==> src/rtl/mac_feeder_pkg.sv <==
// mac_feeder_pkg
//   Types and constants shared by the MAC feeder files: FSM state encoding,
//   lane/result widths and the default watchdog limit.
package mac_feeder_pkg;

    localparam int LANE_W          = 8;    // one complex sample: imag[7:4], real[3:0]
    localparam int RES_W           = 10;   // each half of the MAC result
    localparam int N_LANES         = 4;    // samples per MAC operand word
    localparam int TMO_CYC_DEFAULT = 255;  // watchdog limit in clocks

    typedef enum logic [1:0] {
        FILL      = 2'd0,
        START     = 2'd1,
        WAIT_DONE = 2'd2
    } state_t;

endpackage

==> src/rtl/mac_feeder_if.sv <==
// mac_feeder_if
//   Bundles the upstream sample handshake, the MAC operand/result bus and the
//   feeder status outputs.
//   slave  : the feeder side (mac_feeder)
//   master : the environment side (sample source, MAC and result sink)
//   Signals: in_valid/in_ready/in_x/in_y   upstream samples
//            mac_x/mac_y/mac_start         operands and start request to the MAC
//            mac_ready/mac_out             MAC status and result
//            res_valid/res_real/res_imag   registered result
//            err                           sticky watchdog flag
interface mac_feeder_if;
    import mac_feeder_pkg::*;

    logic                        in_valid;
    logic                        in_ready;
    logic [LANE_W-1:0]           in_x;
    logic [LANE_W-1:0]           in_y;
    logic [N_LANES*LANE_W-1:0]   mac_x;
    logic [N_LANES*LANE_W-1:0]   mac_y;
    logic                        mac_start;
    logic                        mac_ready;
    logic [2*RES_W-1:0]          mac_out;
    logic                        res_valid;
    logic [RES_W-1:0]            res_real;
    logic [RES_W-1:0]            res_imag;
    logic                        err;

    modport slave (
        input  in_valid, in_x, in_y, mac_ready, mac_out,
        output in_ready, mac_x, mac_y, mac_start,
               res_valid, res_real, res_imag, err
    );

    modport master (
        output in_valid, in_x, in_y, mac_ready, mac_out,
        input  in_ready, mac_x, mac_y, mac_start,
               res_valid, res_real, res_imag, err
    );

endinterface

==> src/rtl/mac_feeder_pack.sv <==
// mac_feeder_pack
//   Lane packer: writes each accepted sample pair into the next 8-bit lane of
//   the X/Y operand registers. The 2-bit lane counter wraps 3->0, so a full
//   batch always leaves it at lane 0 for the next one.
//   clk, rst     clock, async active-high reset
//   load         accept in_x/in_y into the current lane
//   in_x, in_y   sample pair
//   mac_x, mac_y packed operands (lane k in bits [8k+7:8k]); held between loads
//   last         current lane is lane 3
module mac_feeder_pack
    import mac_feeder_pkg::*;
(
    input  logic                      clk,
    input  logic                      rst,
    input  logic                      load,
    input  logic [LANE_W-1:0]         in_x,
    input  logic [LANE_W-1:0]         in_y,
    output logic [N_LANES*LANE_W-1:0] mac_x,
    output logic [N_LANES*LANE_W-1:0] mac_y,
    output logic                      last
);

    logic [1:0] lane;

    always_ff @(posedge clk or posedge rst) begin
        if (rst) begin
            lane  <= '0;
            mac_x <= '0;
            mac_y <= '0;
        end else if (load) begin
            for (int k = 0; k < N_LANES; k++) begin
                if (lane == 2'(k)) begin
                    mac_x[k*LANE_W +: LANE_W] <= in_x;
                    mac_y[k*LANE_W +: LANE_W] <= in_y;
                end
            end
            lane <= lane + 2'd1;
        end
    end

    assign last = (lane == 2'd3);

endmodule

==> src/rtl/mac_feeder.sv <==
// mac_feeder
//   Collects four complex sample pairs into packed MAC operands, requests a
//   MAC operation, waits for it to finish and registers the result.
//   Optional watchdog: define MAC_FEEDER_TIMEOUT_EN to abort a MAC operation
//   that does not finish within TMO_CYC clocks (sets sticky err). Without it
//   err is tied low and the feeder waits indefinitely.
//   Parameters: LANES (must be 4), TMO_CYC (watchdog limit, 1..255)
//   Ports: clk, rst (async active-high), bus (mac_feeder_if.slave)
//
//   state     | meaning
//   ----------+-----------------------------------------------------------
//   FILL      | accepting samples into lanes 0..3 (in_ready=1)
//   START     | operands complete, mac_start=1 until MAC drops mac_ready
//   WAIT_DONE | MAC busy; capture result when mac_ready returns high
module mac_feeder
    import mac_feeder_pkg::*;
#(
    parameter int LANES   = N_LANES,
    parameter int TMO_CYC = TMO_CYC_DEFAULT
) (
    input  logic        clk,
    input  logic        rst,
    mac_feeder_if.slave bus
);

    if (LANES != N_LANES) begin : g_lanes_chk
        $error("mac_feeder: only LANES=4 is supported");
    end
    if (TMO_CYC < 1 || TMO_CYC > 255) begin : g_tmo_chk
        $error("mac_feeder: TMO_CYC must fit the 8-bit watchdog (1..255)");
    end

    state_t                    state;
    logic                      in_ready_q;
    logic                      mac_start_q;
    logic                      res_valid_q;
    logic [RES_W-1:0]          res_real_q;
    logic [RES_W-1:0]          res_imag_q;
    logic                      load;
    logic                      last;
    logic                      tmo_hit;
    logic [N_LANES*LANE_W-1:0] mac_x_w;
    logic [N_LANES*LANE_W-1:0] mac_y_w;

    // in_ready_q is registered alongside state and is high exactly in FILL.
    assign load = bus.in_valid && in_ready_q;

    mac_feeder_pack u_pack (
        .clk   (clk),
        .rst   (rst),
        .load  (load),
        .in_x  (bus.in_x),
        .in_y  (bus.in_y),
        .mac_x (mac_x_w),
        .mac_y (mac_y_w),
        .last  (last)
    );

`ifdef MAC_FEEDER_TIMEOUT_EN
    logic [7:0] tmo_cnt;
    logic       err_q;

    // START is only ever entered from FILL, so clearing throughout FILL
    // gives a count of 0 on the first START cycle.
    always_ff @(posedge clk or posedge rst) begin
        if (rst) begin
            tmo_cnt <= '0;
        end else if (state == FILL) begin
            tmo_cnt <= '0;
        end else begin
            tmo_cnt <= tmo_cnt + 8'd1;
        end
    end

    // Fires on the edge at which the counter would reach TMO_CYC.
    assign tmo_hit = (state != FILL) && (tmo_cnt == 8'(TMO_CYC - 1));

    always_ff @(posedge clk or posedge rst) begin
        if (rst) begin
            err_q <= 1'b0;
        end else if (tmo_hit) begin
            err_q <= 1'b1;
        end
    end

    assign bus.err = err_q;
`else
    assign tmo_hit = 1'b0;
    assign bus.err = 1'b0;
`endif

    // Every exit to FILL leaves the lane counter at 0: either the batch
    // completed (counter wrapped) or no handshake happened since.
    always_ff @(posedge clk or posedge rst) begin
        if (rst) begin
            state       <= FILL;
            in_ready_q  <= 1'b1;
            mac_start_q <= 1'b0;
            res_valid_q <= 1'b0;
            res_real_q  <= '0;
            res_imag_q  <= '0;
        end else begin
            res_valid_q <= 1'b0;
            case (state)
                FILL: begin
                    if (load && last) begin
                        state       <= START;
                        in_ready_q  <= 1'b0;
                        mac_start_q <= 1'b1;
                    end
                end
                START: begin
                    if (tmo_hit) begin
                        state       <= FILL;
                        in_ready_q  <= 1'b1;
                        mac_start_q <= 1'b0;
                    end else if (!bus.mac_ready) begin
                        state       <= WAIT_DONE;
                        mac_start_q <= 1'b0;
                    end
                end
                WAIT_DONE: begin
                    // A watchdog expiry discards the operation even if the
                    // MAC reports done on the same edge.
                    if (tmo_hit) begin
                        state      <= FILL;
                        in_ready_q <= 1'b1;
                    end else if (bus.mac_ready) begin
                        state       <= FILL;
                        in_ready_q  <= 1'b1;
                        res_valid_q <= 1'b1;
                        res_real_q  <= bus.mac_out[2*RES_W-1:RES_W];
                        res_imag_q  <= bus.mac_out[RES_W-1:0];
                    end
                end
                default: begin
                    state       <= FILL;
                    in_ready_q  <= 1'b1;
                    mac_start_q <= 1'b0;
                end
            endcase
        end
    end

    assign bus.in_ready  = in_ready_q;
    assign bus.mac_start = mac_start_q;
    assign bus.res_valid = res_valid_q;
    assign bus.res_real  = res_real_q;
    assign bus.res_imag  = res_imag_q;
    assign bus.mac_x     = mac_x_w;
    assign bus.mac_y     = mac_y_w;

endmodule

==> src/flat_wrapper.sv <==
// flat-port wrapper written by rule: the top's interface ports become plain ports
module mac_feeder_flat import mac_feeder_pkg::*;
#(
    parameter int LANES   = N_LANES,
    parameter int TMO_CYC = TMO_CYC_DEFAULT
)
  (clk, rst, bus_in_valid, bus_in_x, bus_in_y, bus_mac_ready, bus_mac_out, bus_in_ready, bus_mac_x, bus_mac_y, bus_mac_start, bus_res_valid, bus_res_real, bus_res_imag, bus_err);
  mac_feeder_if bus_i ();
  input  logic clk;
  input  logic rst;
  input wire logic [$bits(bus_i.in_valid)-1:0] bus_in_valid;
  input wire logic [$bits(bus_i.in_x)-1:0] bus_in_x;
  input wire logic [$bits(bus_i.in_y)-1:0] bus_in_y;
  input wire logic [$bits(bus_i.mac_ready)-1:0] bus_mac_ready;
  input wire logic [$bits(bus_i.mac_out)-1:0] bus_mac_out;
  output wire logic [$bits(bus_i.in_ready)-1:0] bus_in_ready;
  output wire logic [$bits(bus_i.mac_x)-1:0] bus_mac_x;
  output wire logic [$bits(bus_i.mac_y)-1:0] bus_mac_y;
  output wire logic [$bits(bus_i.mac_start)-1:0] bus_mac_start;
  output wire logic [$bits(bus_i.res_valid)-1:0] bus_res_valid;
  output wire logic [$bits(bus_i.res_real)-1:0] bus_res_real;
  output wire logic [$bits(bus_i.res_imag)-1:0] bus_res_imag;
  output wire logic [$bits(bus_i.err)-1:0] bus_err;
  assign bus_i.in_valid = bus_in_valid;
  assign bus_i.in_x = bus_in_x;
  assign bus_i.in_y = bus_in_y;
  assign bus_i.mac_ready = bus_mac_ready;
  assign bus_i.mac_out = bus_mac_out;
  assign bus_in_ready = bus_i.in_ready;
  assign bus_mac_x = bus_i.mac_x;
  assign bus_mac_y = bus_i.mac_y;
  assign bus_mac_start = bus_i.mac_start;
  assign bus_res_valid = bus_i.res_valid;
  assign bus_res_real = bus_i.res_real;
  assign bus_res_imag = bus_i.res_imag;
  assign bus_err = bus_i.err;
  mac_feeder #(.LANES(LANES), .TMO_CYC(TMO_CYC)) u_core (.clk(clk), .rst(rst), .bus(bus_i));
endmodule
==> config.mk <==
export PLATFORM = ihp-sg13g2
export DESIGN_NAME = mac_feeder_flat
export DESIGN_NICKNAME = d
export VERILOG_FILES = /design/src/rtl/mac_feeder_pkg.sv /design/src/rtl/mac_feeder_if.sv /design/src/rtl/mac_feeder_pack.sv /design/src/rtl/mac_feeder.sv /design/src/flat_wrapper.sv
export SDC_FILE = /design/constraint.sdc
export NUM_CORES = 1
export LEC_CHECK = 0
export ABC_CLOCK_PERIOD_IN_PS = 6020
export BUFFER_PORTS_ARGS = -buffer_cell sg13g2_buf_2
export CORE_MARGIN = 22
export CORE_UTILIZATION = 40
export CTS_BUF_LIST = sg13g2_buf_16
export DETAILED_ROUTE_END_ITERATION = 12
export GPL_TIMING_DRIVEN = 1
export PLACE_DENSITY_LB_ADDON = 0.12
export SLEW_MARGIN = 20
export SYNTH_ARGS = -nofsm -noshare
export SYNTH_HDL_FRONTEND = slang
export SYNTH_SLANG_ARGS = --single-unit
==> constraint.sdc <==
create_clock -name clk -period 6.02 [get_ports clk]
set_input_delay 1.204 -clock clk [delete_from_list [all_inputs] [get_ports clk]]
set_output_delay 1.204 -clock clk [all_outputs]
set_load 0.02 [all_outputs]
==> results.sh, run 1 <==
export IMPL_synth_compound_area_share_pct=0.713
export IMPL_report_final_slew_viol_count=0
export IMPL_firstDrtPassIters=4
export IMPL_seq_area_um2=4460
export IMPL_grt_first_pass_wirelength_um=18600
export IMPL_syn_inst=212
export IMPL_total_power_uw=2610
export IMPL_avgSynthCellArea_um2=30.0
export IMPL_clk_pin_slew_worst_paths_ns=0.02
export IMPL_coreArea_um2=15700
export IMPL_violations="max-fanout violations"
export IMPL_drtIter0Drc=50
export IMPL_crit_type="primary input to register"
export IMPL_grt_overflow_total=0
export IMPL_dp_hpwl_um=9940
export IMPL_synthTopCellsByArea="dfrbpq_1 70%, mux2_1 22%, mux2_2 1.9%"
export IMPL_clock_skew_ns=0.0163
export IMPL_cpPeakStageDelay_ns=0.35
export IMPL_synth_top_area_cell="dfrbpq_1"
export IMPL_post_route_util_pct=53.3
export IMPL_tritoncts="done"
export IMPL_first_global_vias=2536
export IMPL_synth_most_common_cell="dfrbpq_1"
export IMPL_n_tap_cell=0
export IMPL_path_cells="buf_2 -> nor2b_1 -> nand3b_1 -> buf_1 -> mux2_1"
export IMPL_tns_ns=0
export IMPL_rsz0062_at_grt="false"
export IMPL_ios=128
export IMPL_ys_warn_count=1
export IMPL_finalSetupViolations=0
export IMPL_yosys_mux_area_fraction_pct=24.1
export IMPL_worstPathRequired_ns=6.12
export IMPL_power_density_nw_per_um2=312
export IMPL_hold_class="register to register"
export IMPL_hold_viol=0
export IMPL_end_kind="register"
export IMPL_synth_commonest_cells="91 x dfrbpq_1, 78 x mux2_1, 6 x inv_1, 6 x mux2_2, 5 x o21ai_1"
export IMPL_final_nets=411
export IMPL_routed_wl_um=12600
export IMPL_htreeDepth=4
export IMPL_ctsHoldBuffers=0
export IMPL_layout_cells_non_filler=374
export IMPL_yosysUniqueCellTypes=19
export IMPL_ir_worst_vdd_v=0.00291
export IMPL_crit_family="simple AND/OR/NAND/NOR gates"
export IMPL_max_cap_violations=0
export IMPL_finalCritPeriodShare_pct=34.5
export IMPL_grt_max_degree=17
export IMPL_cts_resized=0
export IMPL_p_leak_uw=0.529
export IMPL_finalCriticalPeriod_ns=2.08
export IMPL_drc_errors=0
export IMPL_synth_area_um2=6360
export IMPL_die_w_um=170
export IMPL_slew_headroom_pct=84.6
export IMPL_clock_latency_ns=0.22
export IMPL_postCtsSetupRepairBufs=0
export IMPL_routedWlPerCell_um=33.8
export IMPL_fin_area_um2=8360
export IMPL_dp_cells=352
export IMPL_placed_cell_area_um2=7560
export IMPL_clock_sinks=91
export IMPL_cp_start_kind="primary input"
export IMPL_antenna_found_initial=0
export IMPL_status="finished, violations left"
export IMPL_ant_nets=0
export IMPL_syn_to_final_growth_pct=31.5
export IMPL_multi_input_area_um2=1750
export IMPL_via_per_inst=5.67
export IMPL_layout_drive_gt1_share_pct=40.6
export IMPL_route_vias_total=2119
export IMPL_path_buf_inv=2
export IMPL_portBuffers=126
export IMPL_cts_buffers_inserted=17
export IMPL_gp_congestion=0.537
export IMPL_dieArea_um2=28900
export IMPL_yosys_area_share_simple_pct=2.03
export IMPL_initial_utilization_pct=40.5
export IMPL_synth_top_area_share_pct=70.1
export IMPL_ys_ff_latch=91
export IMPL_synth_comb_area_leader="multiplexers"
export IMPL_yosys_most_used_dff="dfrbpq_1"
export IMPL_worst_pin_slew_ns=0.386
export IMPL_diodes=0
export IMPL_arrival_ns=2.18
export IMPL_rows=33
export IMPL_yosys_area_share_xor_xnor_pct=0.685
export IMPL_fillers=813
export IMPL_worstPathMaxFanout=6
export IMPL_cts_buffer_depth=2
export IMPL_yosysSeqAreaShare_pct=70.1
export IMPL_fp_dieH_um=170
export IMPL_timing_fmax_ghz=0.481
export IMPL_critPathSlowestCell="nand3b_1"
export IMPL_drv_fanout=1
export IMPL_grt_usage_pct=6.05
export IMPL_syn_nets=252
export IMPL_cts_root_buf="buf_16"
==> per-layer routing <==
layer,track usage [%],vias to the layer above,wire (µm)
Metal1,-,1136,-
Metal2,14.3,975,6500
Metal3,10.4,8,6130
Metal4,0,0,14
Metal5,0,-,0
==> where the power goes <==
| group | switching [µW] | internal, µW |
|---|---|---|
| Clock | 180 | 409 |
| Sequential | 100 | 1230 |
| Combinational | 343 | 345 |
==> cells by family (layout without fill, tap and decap cells) <==
logic type,Yosys count,count (layout)
other cells,1,1
compound gates,5,5
xor+xnor,3,3
buf+inv,15,177
flops,91,91
simple gates,13,13
mux,84,84
==> path summary, 6_finish.rpt <==
kind                                     endpoint                   from  slack, ns  depth (start not counted)
max reg2reg                u_core.u_pack.mac_y[4]    u_core.bus.in_ready       4.81                          4
min in group asynchronous  u_core.bus.res_real[4]                    rst       1.27                          2
max in group asynchronous  u_core.u_pack.mac_x[2]                    rst       4.02                          5
max                        u_core.u_pack.mac_y[4]           bus_in_valid       3.94                          5
min                         u_core.u_pack.lane[0]  u_core.u_pack.lane[0]       0.30                          1
min reg2reg                 u_core.u_pack.lane[0]  u_core.u_pack.lane[0]       0.30                          1
==> state kept, by name, indices dropped and copies added (netlist names) <==
register and count:
u_core.bus.mac_start 1, u_core.bus.res_valid 1, u_core.u_pack.mac_y 32, u_core.u_pack.mac_x 32
u_core.bus.res_real 10, u_core.bus.in_ready 1, u_core.bus.res_imag 10, u_core.u_pack.lane 2
u_core.state 2
==> cells in the final DEF, fill, tap and decap left out <==
cell type and instances:
or2_2 1, xor2_1 1, mux2_1 78, buf_1 23
buf_16 17, nor2b_1 2, nand2_1 1, xnor2_1 2
nand3b_1 3, o21ai_1 5, inv_1 11, buf_2 126
nor2_2 2, mux2_2 6, nand3_1 2, dfrbpq_1 91
tielo 1, nor2_1 2
==> through the flow <==
stage                     worst slack [ns]  hold WS (ns)
after floorplan                       3.04         0.272
after global placement                3.70         0.290
after detailed placement              3.68         0.294
after CTS                             3.91         0.301
after global routing                  3.86         0.317
final                                 3.94         0.298
==> layout make-up <==
type / instances / share of cell area (%)
Multi-Input combinational cell: 105 / 21.0
Timing Repair Buffer: 149 / 15.7
Sequential cell: 91 / 53.3
Tie cell: 1 / 0.0868
Clock buffer: 17 / 9.23
Inverter: 6 / 0.391
Clock inverter: 5 / 0.326
==> worst reg2reg max path, stage by stage (launching register included) <==
cell,delay (ns)
dfrbpq_1,0.20
nor2b_1,0.13
nand3b_1,0.35
buf_1,0.24
mux2_1,0.17
No activity file was read; power rests on OpenSTA's default activity.
==> run 2, diff against run 1 <==
--- a/config.mk
+++ b/config.mk
@@ -5,7 +5,7 @@
 export SDC_FILE = /design/constraint.sdc
 export NUM_CORES = 1
 export LEC_CHECK = 0
-export ABC_CLOCK_PERIOD_IN_PS = 6020
+export ABC_CLOCK_PERIOD_IN_PS = 2100
 export BUFFER_PORTS_ARGS = -buffer_cell sg13g2_buf_2
 export CORE_MARGIN = 22
 export CORE_UTILIZATION = 40
==> constraint.sdc (replaced) <==
create_clock -name clk -period 2.1 [get_ports clk]
set_input_delay 0.42 -clock clk [delete_from_list [all_inputs] [get_ports clk]]
set_output_delay 0.42 -clock clk [all_outputs]
set_load 0.02 [all_outputs]
==> run 2 against run 1 <==
The run still ends with max-fanout violations unresolved. Die area did not move. First-iteration DRC count is 2.0% lower. Hold slack got worse by 0.0064 ns. Clock power grew to 2.9 times the previous value.
==> results.sh, run 2 (synthesis gave the netlist of run 1 again) <==
export IMPL_tns_ns=0
export IMPL_slew_headroom_pct=87.8
export IMPL_dieArea_um2=28900
export IMPL_clock_latency_ns=0.21
export IMPL_finalCriticalPeriod_ns=1.22
export IMPL_status="finished, violations left"
export IMPL_coreArea_um2=15700
export IMPL_fin_hold_ws_ns=0.292
export IMPL_grt_usage_pct=6.01
export IMPL_layout_drive_gt1_share_pct=40.5
export IMPL_layout_cells_non_filler=378
export IMPL_rsz0062_at_grt="false"
export IMPL_end_kind="register"
export IMPL_r2r_slack_ns=0.91
export IMPL_drtIter0Drc=49
export IMPL_reg2regPathDepth=4
export IMPL_r2r_end="u_core.u_pack.mac_x[8]"
export IMPL_routedWlPerCell_um=33.2
export IMPL_timing_final_ws_setup_ns=0.879
export IMPL_hold_path_startpoint="u_core.bus.mac_start"
export IMPL_worstReg2RegStart="u_core.bus.in_ready"
export IMPL_grt_overflow_total=0
export IMPL_dpl_worst_slack_ns=0.649
export IMPL_antenna_found_initial=0
export IMPL_crit_type="primary input to register"
export IMPL_power_density_nw_per_um2=891
export IMPL_p_leak_uw=0.531
export IMPL_n_tap_cell=0
export IMPL_largestRegisters="u_core.u_pack.mac_x: 32 flops, u_core.u_pack.mac_y: 32 flops"
export IMPL_worstPathMaxFanout=7
export IMPL_postCtsSetupRepairBufs=0
export IMPL_worstHoldPathCells=2
export IMPL_rows=33
export IMPL_violations="max-fanout violations"
export IMPL_routed_wl_um=12600
export IMPL_path_cells="buf_2 -> nor2b_1 -> nand3b_1 -> buf_1 -> mux2_1"
export IMPL_first_global_vias=2480
export IMPL_worst_pin_slew_ns=0.305
export IMPL_cts_root_buf="buf_16"
export IMPL_route_vias_total=2138
export IMPL_worstPathRequired_ns=2.19
export IMPL_die_w_um=170
export IMPL_cts_buffer_depth=2
export IMPL_max_cap_violations=0
export IMPL_finalCritPeriodShare_pct=58.2
export IMPL_ios=128
export IMPL_via_per_inst=5.66
export IMPL_worstHoldEndpoint="u_core.bus.mac_start"
export IMPL_final_nets=415
export IMPL_layout_commonest_cell="buf_2"
export IMPL_clock_sinks=91
export IMPL_ir_worst_vdd_v=0.00859
export IMPL_diodes=0
export IMPL_grt_first_pass_wirelength_um=18500
export IMPL_report_final_slew_viol_count=0
export IMPL_cpPeakStageDelay_ns=0.28
export IMPL_timing_fmax_ghz=0.819
export IMPL_cts_buffers_inserted=17
export IMPL_tritoncts="done"
export IMPL_syn_to_final_growth_pct=32.0
export IMPL_arrival_ns=1.31
export IMPL_crit_family="simple AND/OR/NAND/NOR gates"
export IMPL_hold_viol=0
export IMPL_post_route_util_pct=53.5
export IMPL_dp_hpwl_um=9890
export IMPL_path_buf_inv=2
export IMPL_cp_start_kind="primary input"
export IMPL_layout_cells_most_common_list="126 x buf_2, 91 x dfrbpq_1, 78 x mux2_1, 27 x buf_1, 17 x buf_16"
export IMPL_firstDrtPassIters=4
export IMPL_ctsHoldBuffers=0
export IMPL_clk_pin_slew_worst_paths_ns=0.02
export IMPL_dp_cells=356
export IMPL_hold_class="register to register"
export IMPL_initial_utilization_pct=40.5
export IMPL_critPathSlowestCell="nand3b_1"
export IMPL_clock_skew_ns=0.00361
export IMPL_finalSetupViolations=0
export IMPL_htreeDepth=4
export IMPL_drv_fanout=1
export IMPL_cts_resized=0
export IMPL_fp_dieH_um=170
export IMPL_portBuffers=126
export IMPL_grt_max_degree=17
export IMPL_ant_nets=0
export IMPL_drc_errors=0
export IMPL_fillers=799
export IMPL_gp_congestion=0.550
run 2: cell types whose count changed in the layout (fill, tap and decap cells not counted):
cell   delta
buf_1     +4
inv_1     -1
inv_2     +1
run 2: cell type report:
cell class	instances	area, µm²	area share (%)
Clock inverter	5	27.2	0.324
Multi-Input combinational cell	105	1750	20.9
Clock buffer	17	771	9.19
Inverter	6	34.5	0.411
Tie cell	1	7.26	0.0865
Timing Repair Buffer	153	1340	16.0
Sequential cell	91	4460	53.1
run 2: metrics by stage:
stage                     cell area, µm²  power [µW]
after global placement              7590        5850
after detailed placement            7590        5860
after floorplan                     6360        4980
after global routing                8390        7800
final                               8390        7480
after CTS                           8390        7570
run 2: worst reg2reg max path: stages, from the launching register on:
cell and delay (ns):
dfrbpq_1 0.20, nand3b_1 0.23, nor2_2 0.12, buf_1 0.28
mux2_2 0.24
run 2: routing by layer:
metal / part of all wire (%) / vias to the layer above / wire [µm] / global-route usage [%]
Metal4: 0.32 / 0 / 40 / 0
Metal5: 0 / - / 0 / 0
Metal2: 53 / 986 / 6690 / 15.0
Metal3: 46 / 8 / 5820 / 9.69
Metal1: - / 1144 / - / -
run 2: worst max path at each step:
| stage | slack [ns] | start | to | cells past startpoint |
|---|---|---|---|---|
| detailed placement | 0.65 | bus_in_valid | u_core.u_pack.mac_y[2] | 5 |
| floorplan | 0.68 | rst | u_core.bus.in_ready | 1 |
| finish | 0.88 | bus_in_valid | u_core.u_pack.mac_x[2] | 5 |
| CTS | 0.88 | bus_in_valid | u_core.u_pack.mac_y[0] | 5 |
| global placement | 0.64 | bus_in_valid | u_core.u_pack.mac_x[8] | 5 |
| global route | 0.79 | u_core.bus.in_ready | u_core.u_pack.mac_x[8] | 4 |
run 2: power by group:
group	switching (µW)	internal (µW)	total, µW
clock network	517	1170	1690
logic	971	990	1960
registers	296	3530	3830
total	1780	5690	7480
==> run 3, diff against run 2 <==
--- a/config.mk
+++ b/config.mk
@@ -5,7 +5,7 @@
 export SDC_FILE = /design/constraint.sdc
 export NUM_CORES = 1
 export LEC_CHECK = 0
-export ABC_CLOCK_PERIOD_IN_PS = 2100
+export ABC_CLOCK_PERIOD_IN_PS = 1300
 export BUFFER_PORTS_ARGS = -buffer_cell sg13g2_buf_2
 export CORE_MARGIN = 22
 export CORE_UTILIZATION = 40
==> constraint.sdc (replaced) <==
create_clock -name clk -period 1.3 [get_ports clk]
set_input_delay 0.26 -clock clk [delete_from_list [all_inputs] [get_ports clk]]
set_output_delay 0.26 -clock clk [all_outputs]
set_load 0.02 [all_outputs]
==> run 3 against run 2 <==
The run still ends with max-fanout violations unresolved. Utilization is 0.80 points higher. Critical path depth is 1 lower. Non-clock buffer count is 12 higher. Cell count is 3.2% higher. Clock power is 62% higher. Count of clock-buffer cells in the layout stayed put. Die area stayed put. Sequential share of layout area is 0.78 points lower. Sequential power is 61% higher. Worst setup slack worse by 0.60 ns. Largest power group unchanged.
==> results.sh, run 3 (synthesis gave the netlist of run 1 again) <==
export IMPL_status="finished, violations left"
export IMPL_violations="max-fanout violations"
export IMPL_grt_usage_pct=6.15
export IMPL_grt_max_degree=17
export IMPL_tns_ns=0
export IMPL_hold_viol=0
export IMPL_rsz0062_at_grt="false"
export IMPL_end_kind="register"
export IMPL_worst_pin_slew_ns=0.224
export IMPL_slew_headroom_pct=91.0
export IMPL_finalCritPeriodShare_pct=78.8
export IMPL_routedWlPerCell_um=32.8
export IMPL_htreeDepth=4
export IMPL_ctsHoldBuffers=0
export IMPL_timing_fmax_ghz=0.976
export IMPL_gp_congestion=0.544
export IMPL_antenna_found_initial=0
export IMPL_cpPeakStageDelay_ns=0.22
export IMPL_n_tap_cell=0
export IMPL_portBuffers=126
export IMPL_arrival_ns=1.12
export IMPL_worstPathMaxFanout=6
export IMPL_clkPwrFrac_pct=22.6
export IMPL_coreArea_um2=15700
export IMPL_ir_worst_vdd_v=0.0165
export IMPL_worstPathRequired_ns=1.39
export IMPL_max_cap_violations=0
export IMPL_tritoncts="done"
export IMPL_via_per_inst=5.48
export IMPL_cts_root_buf="buf_16"
export IMPL_p_sw_uw=2900
export IMPL_intPower_uw=9220
export IMPL_post_route_util_pct=54.3
export IMPL_dieArea_um2=28900
export IMPL_clk_pin_slew_worst_paths_ns=0.02
export IMPL_drv_fanout=1
export IMPL_drtIter0Drc=80
export IMPL_route_vias_total=2136
export IMPL_wl_metal3_um=6050
export IMPL_dp_hpwl_um=10200
export IMPL_fp_dieH_um=170
export IMPL_fin_hold_ws_ns=0.194
export IMPL_p_comb_share_pct=26.5
export IMPL_routed_wl_um=12800
export IMPL_firstDrtPassIters=3
export IMPL_layout_cells_most_common_list="130 x buf_2, 91 x dfrbpq_1, 78 x mux2_1, 32 x buf_1, 17 x buf_16"
export IMPL_path_cells="nor2b_1 -> nand3b_1 -> buf_1 -> mux2_1"
export IMPL_ios=128
export IMPL_largestRegisters="u_core.u_pack.mac_x: 32 flops, u_core.u_pack.mac_y: 32 flops"
export IMPL_finalSetupViolations=0
export IMPL_postCtsSetupRepairBufs=0
export IMPL_clock_skew_ns=0.00285
export IMPL_power_density_nw_per_um2=1420
export IMPL_report_final_slew_viol_count=0
export IMPL_cp_start_kind="register"
export IMPL_cts_buffer_depth=2
export IMPL_ant_nets=0
export IMPL_final_nets=427
export IMPL_finalCriticalPeriod_ns=1.02
export IMPL_clock_sinks=91
export IMPL_diodes=0
export IMPL_hold_class="primary input to register"
export IMPL_die_w_um=170
export IMPL_syn_to_final_growth_pct=33.9
export IMPL_timing_final_ws_setup_ns=0.276
export IMPL_power_frac_seq_pct=50.9
export IMPL_critPathSlowestCell="buf_1"
export IMPL_layout_drive_gt1_share_pct=41.0
export IMPL_grt_first_pass_wirelength_um=18900
export IMPL_wl_metal4_um=1
export IMPL_total_power_uw=12100
export IMPL_initial_utilization_pct=40.5
export IMPL_grt_overflow_total=0
export IMPL_drt_metal2_wl_um=6720
export IMPL_first_global_vias=2508
export IMPL_rows=33
export IMPL_crit_type="register to register"
export IMPL_drc_errors=0
export IMPL_layout_commonest_cell="buf_2"
export IMPL_p_leak_uw=0.522
export IMPL_cts_resized=0
export IMPL_dpl_worst_slack_ns=0.124
export IMPL_cts_buffers_inserted=17
export IMPL_switching_share_pct=23.9
export IMPL_clock_latency_ns=0.21
-- run 3: cell count changes in the layout (fill, tap and decap cells not counted) --
cell   change
buf_8      +1
buf_2      +4
buf_4      +2
buf_1      +5
-- run 3: final timing paths --
check / start / slack [ns] / cells after the start / to
min in group asynchronous: rst / 0.27 / 2 / u_core.bus.res_imag[9]
hold / removal: bus_mac_ready / 0.19 / 2 / u_core.state[1]
setup / recovery: u_core.bus.in_ready / 0.28 / 4 / u_core.u_pack.mac_y[1]
max in group asynchronous: rst / 0.48 / 5 / u_core.u_pack.mac_x[5]
hold reg to reg: u_core.u_pack.lane[0] / 0.31 / 1 / u_core.u_pack.lane[0]
setup reg to reg: u_core.bus.in_ready / 0.28 / 4 / u_core.u_pack.mac_y[1]
-- run 3: per-layer routing --
metal | vias up | part of all wire [%] | track usage (%)
Metal3 | 2 | 47 | 10.1
Metal1 | 1166 | - | -
Metal5 | - | 0 | 0
Metal4 | 0 | 0.0078 | 0
Metal2 | 968 | 53 | 15.0
-- run 3: metrics by stage --
stage,cells,instance area [µm²]
finish,390,8510
global route,390,8510
CTS,390,8510
detailed placement,368,7720
global placement,366,7700
floorplan,212,6360
-- run 3: critical path: cells and delay by family, from the launching register on --
kind	cells	cell delay [ns]
simple gates	2	0.30
mux	1	0.18
buf+inv	1	0.22
flops	1	0.20
-- run 3: power by group through the flow --
stage	registers, µW	logic, µW	clock network (µW)
final	6170	3210	2740
after global routing	6300	3460	2870
after CTS	6200	3290	2770
after detailed placement	6200	3290	0
after global placement	6220	3260	0
after floorplan	6850	1200	0
-- run 3: layout make-up --
| class | instances | area (µm²) |
|---|---|---|
| Clock buffer | 17 | 771 |
| Clock inverter | 5 | 27.2 |
| Timing Repair Buffer | 165 | 1460 |
| Multi-Input combinational cell | 105 | 1750 |
| Inverter | 6 | 34.5 |
| Tie cell | 1 | 7.26 |
| Fill cell | 811 | 7170 |
| Sequential cell | 91 | 4460 |
